**src/rtl/cmp_pkg.sv**
```systemverilog
// rtl/cmp_pkg.sv - shared types and constants for the comparator scheduler
// Purpose: FSM state encoding, flag register layout and flag reset value
//          shared by cmp_sched and anything that reads the flag register.
// Ports:   none (package).
package cmp_pkg;

  typedef enum logic [1:0] {
    IDLE = 2'd0,
    EXEC = 2'd1,
    RESP = 2'd2
  } cmp_state_t;

  typedef struct packed {
    logic n;
    logic z;
    logic c;
    logic v;
  } cmp_flags_t;

  localparam cmp_flags_t CMP_FLAGS_RST = '0;

endpackage

```
**src/rtl/comparator.sv**
```systemverilog
// rtl/comparator.sv - combinational signed/unsigned magnitude comparator
// Purpose: compares x against y in either signed or unsigned interpretation.
// Ports:
//   x, y             in  WIDTH  operands
//   signed_unsigned  in  1      1 = signed compare, 0 = unsigned
//   negative         out 1      x < y
//   zero             out 1      x == y
//   cout, overflow   out 1      carry/overflow; a pure compare never produces
//                               them, so both are tied low
module comparator #(
  parameter int WIDTH = 4
) (
  input  logic [WIDTH-1:0] x,
  input  logic [WIDTH-1:0] y,
  input  logic             signed_unsigned,
  output logic             negative,
  output logic             zero,
  output logic             cout,
  output logic             overflow
);

  always_comb begin
    if (signed_unsigned) begin
      negative = ($signed(x) < $signed(y));
    end else begin
      negative = (x < y);
    end
    zero     = (x == y);
    cout     = 1'b0;
    overflow = 1'b0;
  end

endmodule

```
**src/rtl/cmp_sched.sv**
```systemverilog
// rtl/cmp_sched.sv - round-robin scheduler sharing one comparator among requesters
// Purpose: grants one of NREQ requesters (round robin), runs its compare through
//          the shared comparator, returns the result with a valid/ready handshake
//          and keeps an N/Z/C/V flag register.
// Ports:
//   clk, rst_n                  clock, asynchronous active-low reset
//   req_valid/req_ready         per-requester handshake (ready one-hot or zero)
//   req_x, req_y                packed operands, requester i at [i*WIDTH +: WIDTH]
//   req_signed                  per-requester signed-compare select
//   rsp_valid/rsp_ready         result handshake
//   rsp_id                      index of the requester owning the result
//   rsp_negative, rsp_zero      compare results (x < y, x == y)
//   clr_flags                   synchronous flag clear (wins over an update)
//   flag_n/z/c/v                flag register
//   busy                        high whenever not idle
module cmp_sched
  import cmp_pkg::*;
#(
  parameter  int WIDTH = 4,
  parameter  int NREQ  = 2,
  localparam int IDW   = $clog2(NREQ)
) (
  input  logic                  clk,
  input  logic                  rst_n,
  input  logic [NREQ-1:0]       req_valid,
  output logic [NREQ-1:0]       req_ready,
  input  logic [NREQ*WIDTH-1:0] req_x,
  input  logic [NREQ*WIDTH-1:0] req_y,
  input  logic [NREQ-1:0]       req_signed,
  output logic                  rsp_valid,
  input  logic                  rsp_ready,
  output logic [IDW-1:0]        rsp_id,
  output logic                  rsp_negative,
  output logic                  rsp_zero,
  input  logic                  clr_flags,
  output logic                  flag_n,
  output logic                  flag_z,
  output logic                  flag_c,
  output logic                  flag_v,
  output logic                  busy
);

  cmp_state_t       state;
  cmp_flags_t       flags;
  logic [IDW-1:0]   last_grant;
  logic [IDW-1:0]   grant_idx;
  logic [IDW-1:0]   cand;
  logic             grant_found;
  logic [WIDTH-1:0] lat_x;
  logic [WIDTH-1:0] lat_y;
  logic             lat_signed;
  logic             cmp_negative;
  logic             cmp_zero;
  logic             cmp_cout;
  logic             cmp_overflow;

  // Round-robin search: first valid requester after last_grant, wrapping.
  always_comb begin
    grant_found = 1'b0;
    grant_idx   = '0;
    cand        = '0;
    for (int k = 1; k <= NREQ; k++) begin
      cand = IDW'((int'(last_grant) + k) % NREQ);
      if (!grant_found && req_valid[cand]) begin
        grant_found = 1'b1;
        grant_idx   = cand;
      end
    end
  end

  // Gated by rst_n so no grant is advertised while reset is held.
  always_comb begin
    req_ready = '0;
    if (rst_n && state == IDLE && grant_found) begin
      req_ready[grant_idx] = 1'b1;
    end
  end

  comparator #(.WIDTH(WIDTH)) u_comparator (
    .x               (lat_x),
    .y               (lat_y),
    .signed_unsigned (lat_signed),
    .negative        (cmp_negative),
    .zero            (cmp_zero),
    .cout            (cmp_cout),
    .overflow        (cmp_overflow)
  );

  always_ff @(posedge clk or negedge rst_n) begin
    if (!rst_n) begin
      state        <= IDLE;
      last_grant   <= IDW'(NREQ - 1);
      lat_x        <= '0;
      lat_y        <= '0;
      lat_signed   <= 1'b0;
      rsp_id       <= '0;
      rsp_negative <= 1'b0;
      rsp_zero     <= 1'b0;
    end else begin
      case (state)
        IDLE: begin
          if (|(req_valid & req_ready)) begin
            lat_x      <= req_x[grant_idx*WIDTH +: WIDTH];
            lat_y      <= req_y[grant_idx*WIDTH +: WIDTH];
            lat_signed <= req_signed[grant_idx];
            rsp_id     <= grant_idx;
            last_grant <= grant_idx;
            state      <= EXEC;
          end
        end
        EXEC: begin
          rsp_negative <= cmp_negative;
          rsp_zero     <= cmp_zero;
          state        <= RESP;
        end
        RESP: begin
          if (rsp_ready) begin
            state <= IDLE;
          end
        end
        default: state <= IDLE;
      endcase
    end
  end

  always_ff @(posedge clk or negedge rst_n) begin
    if (!rst_n) begin
      flags <= CMP_FLAGS_RST;
    end else if (clr_flags) begin
      flags <= CMP_FLAGS_RST;
    end else if (state == EXEC) begin
      flags <= '{n: cmp_negative, z: cmp_zero, c: cmp_cout, v: cmp_overflow};
    end
  end

  assign rsp_valid = (state == RESP);
  assign busy      = (state != IDLE);
  assign flag_n    = flags.n;
  assign flag_z    = flags.z;
  assign flag_c    = flags.c;
  assign flag_v    = flags.v;

endmodule

```
**config.mk**
```make
export PLATFORM = asap7
export DESIGN_NAME = cmp_sched
export DESIGN_NICKNAME = d
export VERILOG_FILES = /design/src/rtl/cmp_pkg.sv /design/src/rtl/comparator.sv /design/src/rtl/cmp_sched.sv
export SDC_FILE = /design/constraint.sdc
export NUM_CORES = 1
export LEC_CHECK = 0
export ABC_AREA = 1
export BUFFER_PORTS_ARGS = -buffer_cell BUFx2_ASAP7_75t_R
export CAP_MARGIN = 20
export CORE_MARGIN = 2
export CORE_UTILIZATION = 51
export CORNER = BC
export DETAILED_ROUTE_END_ITERATION = 8
export PLACE_DENSITY = 0.8
export SLEW_MARGIN = 5
export SYNTH_ARGS = -nofsm -noshare
export SYNTH_HDL_FRONTEND = slang
export SYNTH_SLANG_ARGS = --single-unit
export TNS_END_PERCENT = 50
```
**constraint.sdc**
```tcl
# times in ps, capacitances in fF
create_clock -name clk -period 170 [get_ports clk]
set_input_delay 25.5 -clock clk [delete_from_list [all_inputs] [get_ports clk]]
set_output_delay 25.5 -clock clk [all_outputs]
set_load 3 [all_outputs]
```
==> results.toml, run 1 <==
[clocking]
clock_latency_ps = 32
path_clk_slew_ps = 21
cts_tree = "done"
clockRootBuffer = "BUFx2"
cts_buffer_depth = 2
htreeDepth = 1
cts_sinks = 17
cts_buffers = 3

[critical_path]
start_kind = "register"
cp_data_required_time_ps = 145
end_kind = "output pin"
worstPathArrival_ps = 159
crit_fanout = 3
criticalPathCategory = "register to output pin"

[grt]
grt_max_degree = 18
grt_pass1_wl_um = 505
grt-ovfl-total = 0
grt_use_total = 0.0440
grt_pass1_vias = 1106

[routing]
detail_route.wl_per_cell_um = 1.42
antenna_left = 0
viasPerCell = 5.05
drt-initial-drc-count = 11
drc = 0
first_pass_iters = 2
dr_total_vias = 1070
drt_wl_total_um = 302

[placed_design]
dp_hpwl_um = 253
dp.cells = 200
gp_congestion = 0.485
io_buffers = 32

[power]
power_frac_comb = 0.548
p_leak_uw = 0.00994
ir_drop_v = 0.0177
clockPowerShare = 0.098
power.internal_uw = 461
seqPwrFrac = 0.354
p_sw_frac = 0.414
power.net_switching_uw = 327
p_per_area_nw_per_um2 = 38700
power_uw = 788

[status]
violations = "negative setup slack"
status = "finished with violations"

[layout]
fin_util = 0.750
nets = 199
instances_no_fill = 212
drive_gt1_frac = 0.379
syn2layout_area_growth_pct = 38.0
diodes = 0

[floorplanning]
num_io_pins = 35
die_area_um2 = 87.9
core_um2 = 27.1
fp-row-count = 19
die_h_um = 9.38
die_w_um = 9.38
start_util = 0.544

[sta]
min_period_ps = 184
hold_ws_ps = 1.86
hold_viol_final = 0
max_freq_mhz = 5420
tns_ps = -28.6
fin_ws_ps = -14.4
max-slew-margin-rel = 0.875
setup_viol = 2
max_slew.worst_pin.slew_ps = 39.9
skew_ps = 2.12
finalMaxSlewViolations = 0
fin_crit_sh = 1.08
rsz0062_at_grt = "true"

[synth]
synth_top_area_cell = "DFFASRHQNx1"
synth_top_area_share = 0.437
synth_cell_types = 23
synthFlopType = "DFFASRHQNx1"
synth_most_common_cell = "INVx1"
synth_area_leaders = "DFFASRHQNx1, AOI21x1, NOR2x1, OAI21x1, INVx1"
synth_common_cells = "INVx1, DFFASRHQNx1, NOR2x1, AOI21x1, OAI21x1"
syn_area_um2 = 14.8
synth.yosys.seq_area_share = 0.437
yosysWarnings = 1
synthArstFlopShare = 1.00
synth.avg_cell_area_um2 = 0.134
ys_ff_latch = 17
syn_inst = 110

[hold_path]
min_path_type = "primary input to register"

[job]
maxCapViolations = 0
-- critical path, stage by stage (launching register included) --
cell and delay [ps]:
DFFASRHQNx1 51, NAND2x2 17, NOR2x2 13, BUFx6f 16, NAND2x2 10, INVx4 6, BUFx6f 13
-- kinds of logic (layout without fill, tap and decap cells) --
| group | after synthesis | in the layout | share of synthesized area |
|---|---|---|---|
| compound gates | 33 | 33 | 0.241 |
| buf+inv | 28 | 75 | 0.111 |
| simple gates | 27 | 27 | 0.173 |
| flops | 17 | 17 | 0.437 |
| xor+xnor | 3 | 3 | 0.0326 |
| other cells | 2 | 19 | 0.00593 |
-- layout make-up --
| type | count | area [um^2] |
|---|---|---|
| fillers | 143 | 6.78 |
| multi-input cells | 63 | 6.59 |
| flip-flops and latches | 17 | 6.44 |
| repair buffers | 47 | 3.95 |
| inverters | 24 | 1.15 |
| well taps | 38 | 1.11 |
| tie cells | 19 | 0.831 |
| clock buffers | 4 | 0.292 |
-- cells in the final DEF, fill, tap and decap left out, drive strengths merged --
cell       count
INV           24
NOR2          15
XNOR2          2
AND2           1
TIELO          2
AOI21         11
TIEHI         17
AO21          12
BUF           51
OR2            1
NAND2          9
OAI21         10
OR4            1
DFFASRHQN     17
XOR2           1
-- through the flow --
step / cell area (um^2) / worst slack (ps)
global route: 20.4 / -19.6
floorplan: 15.5 / 7.03
finish: 20.4 / -14.4
global placement: 19.1 / 12.8
detailed placement: 19.1 / 10.6
CTS: 20.1 / -14.4
-- final timing paths --
check,cells past startpoint,slack [ps],end,startpoint
min,3,2,lat_y[1],req_y[1]
max,6,-14,req_ready[0],state[0]
max reg2reg,8,3,lat_y[0],state[0]
max in group asynchronous,2,139,last_grant,rst_n
min in group asynchronous,2,5,flag_z,rst_n
min reg2reg,1,38,rsp_negative,rsp_negative
-- layer usage --
metal  wire length, um  share of wire  track usage
M4                  32           0.11       0.0227
M2                 103           0.34       0.0843
M7                   0              0            0
M3                 145           0.48       0.0873
M6                   0              0            0
M5                  21          0.070       0.0206
-- power groups by stage --
stage	registers, uW	logic (uW)	clock network [uW]
2_1_floorplan	284	332	0
3_3_place_gp	282	408	0
3_5_place_dp	284	412	0
4_1_cts	279	430	78.4
5_1_grt	283	454	82.1
6_report	279	432	77.1
-- state kept, by name, indices dropped and copies added, names as in the netlist --
| register | flops |
|---|---|
| lat_signed | 1 |
| rsp_negative | 1 |
| lat_y | 4 |
| state | 2 |
| lat_x | 4 |
| rsp_zero | 1 |
| last_grant | 1 |
| flag_z | 1 |
| rsp_id | 1 |
| flag_n | 1 |
-- what timing repair did --
item                       in CTS  in global routing
resized for setup               6                  2
gates cloned                    0                  0
hold buffers                    1                  0
pin swaps                       2                  1
setup buffers                   5                  3
setup endpoints to repair       2                  9
hold endpoints to repair        2                  0
Note: power is estimated with default switching activity, not from simulation.
==> inputs of run 2 (changes only) <==
--- a/constraint.sdc
+++ b/constraint.sdc
@@ -4,2 +4,2 @@
 set_output_delay 25.5 -clock clk [all_outputs]
-set_load 3 [all_outputs]
+set_load 5 [all_outputs]
==> run 2 against run 1 <==
Compared with the run above:
- the run still ends with negative setup slack unresolved
- combinational power grew 3%
- largest power group unchanged
- via count shrank 0.84%
- power grew 5.9%
==> results.toml, run 2 (synthesis gave the netlist of run 1 again) <==
[sta]
hold_ws_ps = 2.18
fin_ws_ps = -14.5
max-slew-margin-rel = 0.880
fin_crit_sh = 1.09
finalMaxSlewViolations = 0
rsz0062_at_grt = "true"
min_period_ps = 185
max_slew.worst_pin.slew_ps = 38.3
skew_ps = 2.14
setup_viol = 2
max_freq_mhz = 5420
hold_viol_final = 0

[critical_path]
end_kind = "output pin"
start_kind = "register"
r2r_slack_ps = 2
criticalPathCategory = "register to output pin"
cp_data_required_time_ps = 145
worst_r2r_path_depth = 6
reg2reg_to = "flag_z"
crit_fanout = 3
worstPathArrival_ps = 159
reg2reg_from = "state[0]"
startpoint = "state[0]"

[layout]
drive_gt1_frac = 0.389
diodes = 0
syn2layout_area_growth_pct = 38.3
final_cell_mix = "BUFx2, INVx1, DFFASRHQNx1, TIEHIx1, NOR2x1"
nets = 200
filler_cell_count = 156
reg_top3 = "lat_x (4), lat_y (4), state (2)"
final_common_cell = "BUFx2"

[clocking]
cts_tree = "done"
clockRootBuffer = "BUFx2"
path_clk_slew_ps = 23
cts_buffers = 3
cts_sinks = 17
cts_buffer_depth = 2
clock_latency_ps = 33
htreeDepth = 1

[placed_design]
dp_hpwl_um = 256
gp_congestion = 0.484
io_buffers = 32

[routing]
viasPerCell = 4.98
first_pass_iters = 3
wl_m4_um = 30
drt_wl_total_um = 306
dr_total_vias = 1061
drt-initial-drc-count = 45
drc = 0
detail_route.wl_per_cell_um = 1.44
wl_m2_um = 104
wl_m3_um = 152
antenna_left = 0

[grt]
grt-ovfl-total = 0
grt_pass1_vias = 1062
grt_max_degree = 18
grt_use_total = 0.0423
grt_pass1_wl_um = 485

[floorplanning]
die_w_um = 9.38
num_io_pins = 35
fp-row-count = 19
die_area_um2 = 87.9
die_h_um = 9.38
core_um2 = 27.1
start_util = 0.544

[power]
power_uw = 835
ir_drop_v = 0.0192
p_leak_uw = 0.00983
p_per_area_nw_per_um2 = 40900

[hold_path]
hold-path-endpoint = "lat_y[1]"
min_path_type = "primary input to register"
hold_depth = 3
min_from = "req_y[5]"

[status]
violations = "negative setup slack"
status = "finished with violations"

[job]
maxCapViolations = 0
==> run 2: changes by cell type in the layout (fill, tap and decap cells not counted) <==
cell | before | now
BUFx2 | 35 | 38
BUFx6f | 5 | 2
INVx2 | 0 | 2
BUFx12 | 0 | 1
BUFx3 | 11 | 10
BUFx4f | 0 | 1
INVx1 | 21 | 20
INVx3 | 2 | 1
==> run 2: layout make-up <==
class	count	area, um^2	area share
tie	19	0.831	0.0407
tap	38	1.11	0.0543
sequential	17	6.44	0.316
clock buffer	4	0.452	0.0221
multi-input combinational	63	6.59	0.323
inverter	24	1.15	0.0564
timing repair buffer	48	3.83	0.188
==> run 2: timing repair <==
action | CTS | global route
setup buffers | 2 | 3
gates resized for setup | 6 | 3
hold endpoints to repair | 2 | 5
pin swaps | 3 | 1
hold buffers | 1 | 5
setup endpoints to repair | 2 | 6
==> run 2: critical path, cell delays in order, from the launching register on <==
cell and delay (ps):
DFFASRHQNx1 52, NAND2x2 17, NOR2x2 14, INVx3 7, OR2x2 14, INVx2 6
BUFx6f 14
==> run 2: worst max-delay path by stage <==
stage	endpoint	cells past startpoint
6_report	req_ready[1]	6
5_1_grt	req_ready[1]	6
4_1_cts	req_ready[1]	6
3_5_place_dp	lat_x[1]	7
3_3_place_gp	lat_x[1]	7
2_1_floorplan	lat_x[0]	6
==> run 2: through the flow <==
step	instance area (um^2)	TNS [ps]	instances	util	worst slack, ps
after floorplan	15.5	0	127	-	0.0959
after global placement	19.0	0	199	0.699	9.89
after detailed placement	19.0	0	199	0.699	6.76
after CTS	19.8	-31.3	206	0.730	-15.9
after global routing	20.4	-43.2	213	0.752	-20.5
final	20.4	-28.0	213	0.752	-14.5
==> run 2: per-layer routing <==
metal / part of all wire / up-vias / track usage
M1: - / 445 / -
M2: 0.34 / 551 / 0.0779
M3: 0.50 / 48 / 0.0869
M4: 0.098 / 17 / 0.0250
M5: 0.059 / 0 / 0.0159
M6: 0 / 0 / 0
M7: 0 / - / 0
==> run 2: power breakdown <==
| group | total, uW | switching, uW | internal (uW) |
|---|---|---|---|
| registers | 279 | 58.6 | 220 |
| logic | 443 | 239 | 204 |
| clock network | 113 | 49.5 | 63.5 |
==> inputs of run 3 (changes only) <==
- SKIP_CTS_REPAIR_TIMING: not set -> 1
==> run 3 against run 2 <==
Compared with the run above:
- the run still ends with negative setup slack unresolved
- cell count up 1.4%
- clock power about the same
- clock skew down 0.25 ps
- critical endpoint unchanged
- largest power group unchanged
==> results.toml, run 3 (synthesis gave the netlist of run 1 again) <==
[status]
status = "finished with violations"
violations = "negative setup slack"

[critical_path]
worst-path-buf-inv = 3
end_kind = "output pin"
start_kind = "register"
r2r_slack_ps = 1
worstPathArrival_ps = 163
reg2reg_to = "flag_z"
startpoint = "state[1]"
crit_cells = 6
critPathTopFamily = "flip-flops"
criticalPathCategory = "register to output pin"
worstPathCellList = "NAND2x2, NOR2x2, INVx3, OR2x2, INVx2, BUFx6f"
slowest_stage = "DFFASRHQNx1"
crit_fanout = 6
cpPeakStageDelay_ps = 52
reg2reg_from = "state[0]"
cp_data_required_time_ps = 145
worst_r2r_path_depth = 6

[placed_design]
dp_hpwl_um = 256
postPlaceCellArea_um2 = 19.0
gp_congestion = 0.484
dp.cells = 199
io_buffers = 32
dp_slack_ps = 6.76

[grt]
grt-ovfl-total = 0
grt_pass1_wl_um = 471
grt_pass1_vias = 1029
grt_max_degree = 18
grt_use_total = 0.0412

[layout]
drive_gt1_frac = 0.399
regArea_um2 = 6.44
final_cell_mix = "BUFx2, INVx1, DFFASRHQNx1, TIEHIx1"
filler_cell_count = 160
final_common_cell = "BUFx2"
diodes = 0
reg_top3 = "lat_x (4), lat_y (4), state (2)"
design_area_um2 = 20.6
multi_input_area_um2 = 6.59
nets = 203
syn2layout_area_growth_pct = 39.9
instances_no_fill = 216

[hold_path]
hold-path-endpoint = "lat_y[1]"
min_path_type = "primary input to register"
min_from = "req_y[5]"
hold_depth = 3

[clocking]
cts_buffers = 3
cts_sinks = 17
clock_latency_ps = 33
path_clk_slew_ps = 23
htreeDepth = 1
clockRootBuffer = "BUFx2"
cts_tree = "done"
cts_buffer_depth = 2

[routing]
drt_wl_total_um = 309
first_pass_iters = 4
drt-initial-drc-count = 40
antenna_left = 0
viasPerCell = 5.05
detail_route.wl_per_cell_um = 1.43
dr_total_vias = 1091
drc = 0

[sta]
setup_viol = 2
max-slew-margin-rel = 0.880
finalMaxSlewViolations = 0
min_period_ps = 189
rsz0062_at_grt = "true"
skew_ps = 1.89
hold_viol_final = 0
max_slew.worst_pin.slew_ps = 38.3
hold_ws_ps = 1.75
fin_ws_ps = -19.0
fin_crit_sh = 1.11
max_freq_mhz = 5290

[power]
p_per_area_nw_per_um2 = 40700
ir_drop_v = 0.0210
p_leak_uw = 0.0100
power_uw = 840

[floorplanning]
core_um2 = 27.1
num_io_pins = 35
fp-row-count = 19
die_w_um = 9.38
die_area_um2 = 87.9
die_h_um = 9.38
start_util = 0.544

[job]
maxCapViolations = 0
==> run 3: cell count changes in the layout (fill, tap and decap cells not counted) <==
cell | previous run | this run
BUFx3 | 10 | 14
BUFx4f | 1 | 0
==> run 3: worst min-delay path: stages <==
cell and delay (ps):
BUFx2 11, AOI21x1 8, OAI21x1 5
==> run 3: per-stage QoR <==
step / util / TNS [ps]
6_report: 0.760 / -34.9
5_1_grt: 0.760 / -54.8
4_1_cts: 0.715 / -52.7
3_5_place_dp: 0.699 / 0
3_3_place_gp: 0.699 / 0
2_1_floorplan: - / 0
==> run 3: power breakdown <==
part / leakage, uW / switching, uW / internal (uW) / total [uW]
Combinational: 0.00776 / 239 / 208 / 448
Clock: 0.000359 / 50.3 / 63.5 / 114
Sequential: 0.00190 / 58.6 / 220 / 279
Total: 0.0100 / 348 / 492 / 840
==> run 3: layer usage <==
layer | vias to the layer above | routed length [um] | GRT usage | part of all wire
M6 | 0 | 0 | 0 | 0
M2 | 558 | 106 | 0.0743 | 0.34
M3 | 64 | 150 | 0.0835 | 0.49
M7 | - | 0 | 0 | 0
M1 | 451 | - | - | -
M5 | 0 | 16 | 0.0169 | 0.052
M4 | 18 | 36 | 0.0268 | 0.12
==> run 3: final cells by class <==
class,count,share of cell area
Clock buffer,4,0.0219
Inverter,24,0.0558
Multi-Input combinational cell,63,0.319
Sequential cell,17,0.312
Tap cell,38,0.0537
Tie cell,19,0.0403
Timing Repair Buffer,51,0.197
==> run 3: how the worst max path moves through the flow <==
| stage | endpoint |
|---|---|
| 3_5_place_dp | lat_x[1] |
| 2_1_floorplan | lat_x[0] |
| 6_report | req_ready[1] |
| 4_1_cts | req_ready[1] |
| 5_1_grt | req_ready[1] |
| 3_3_place_gp | lat_x[1] |
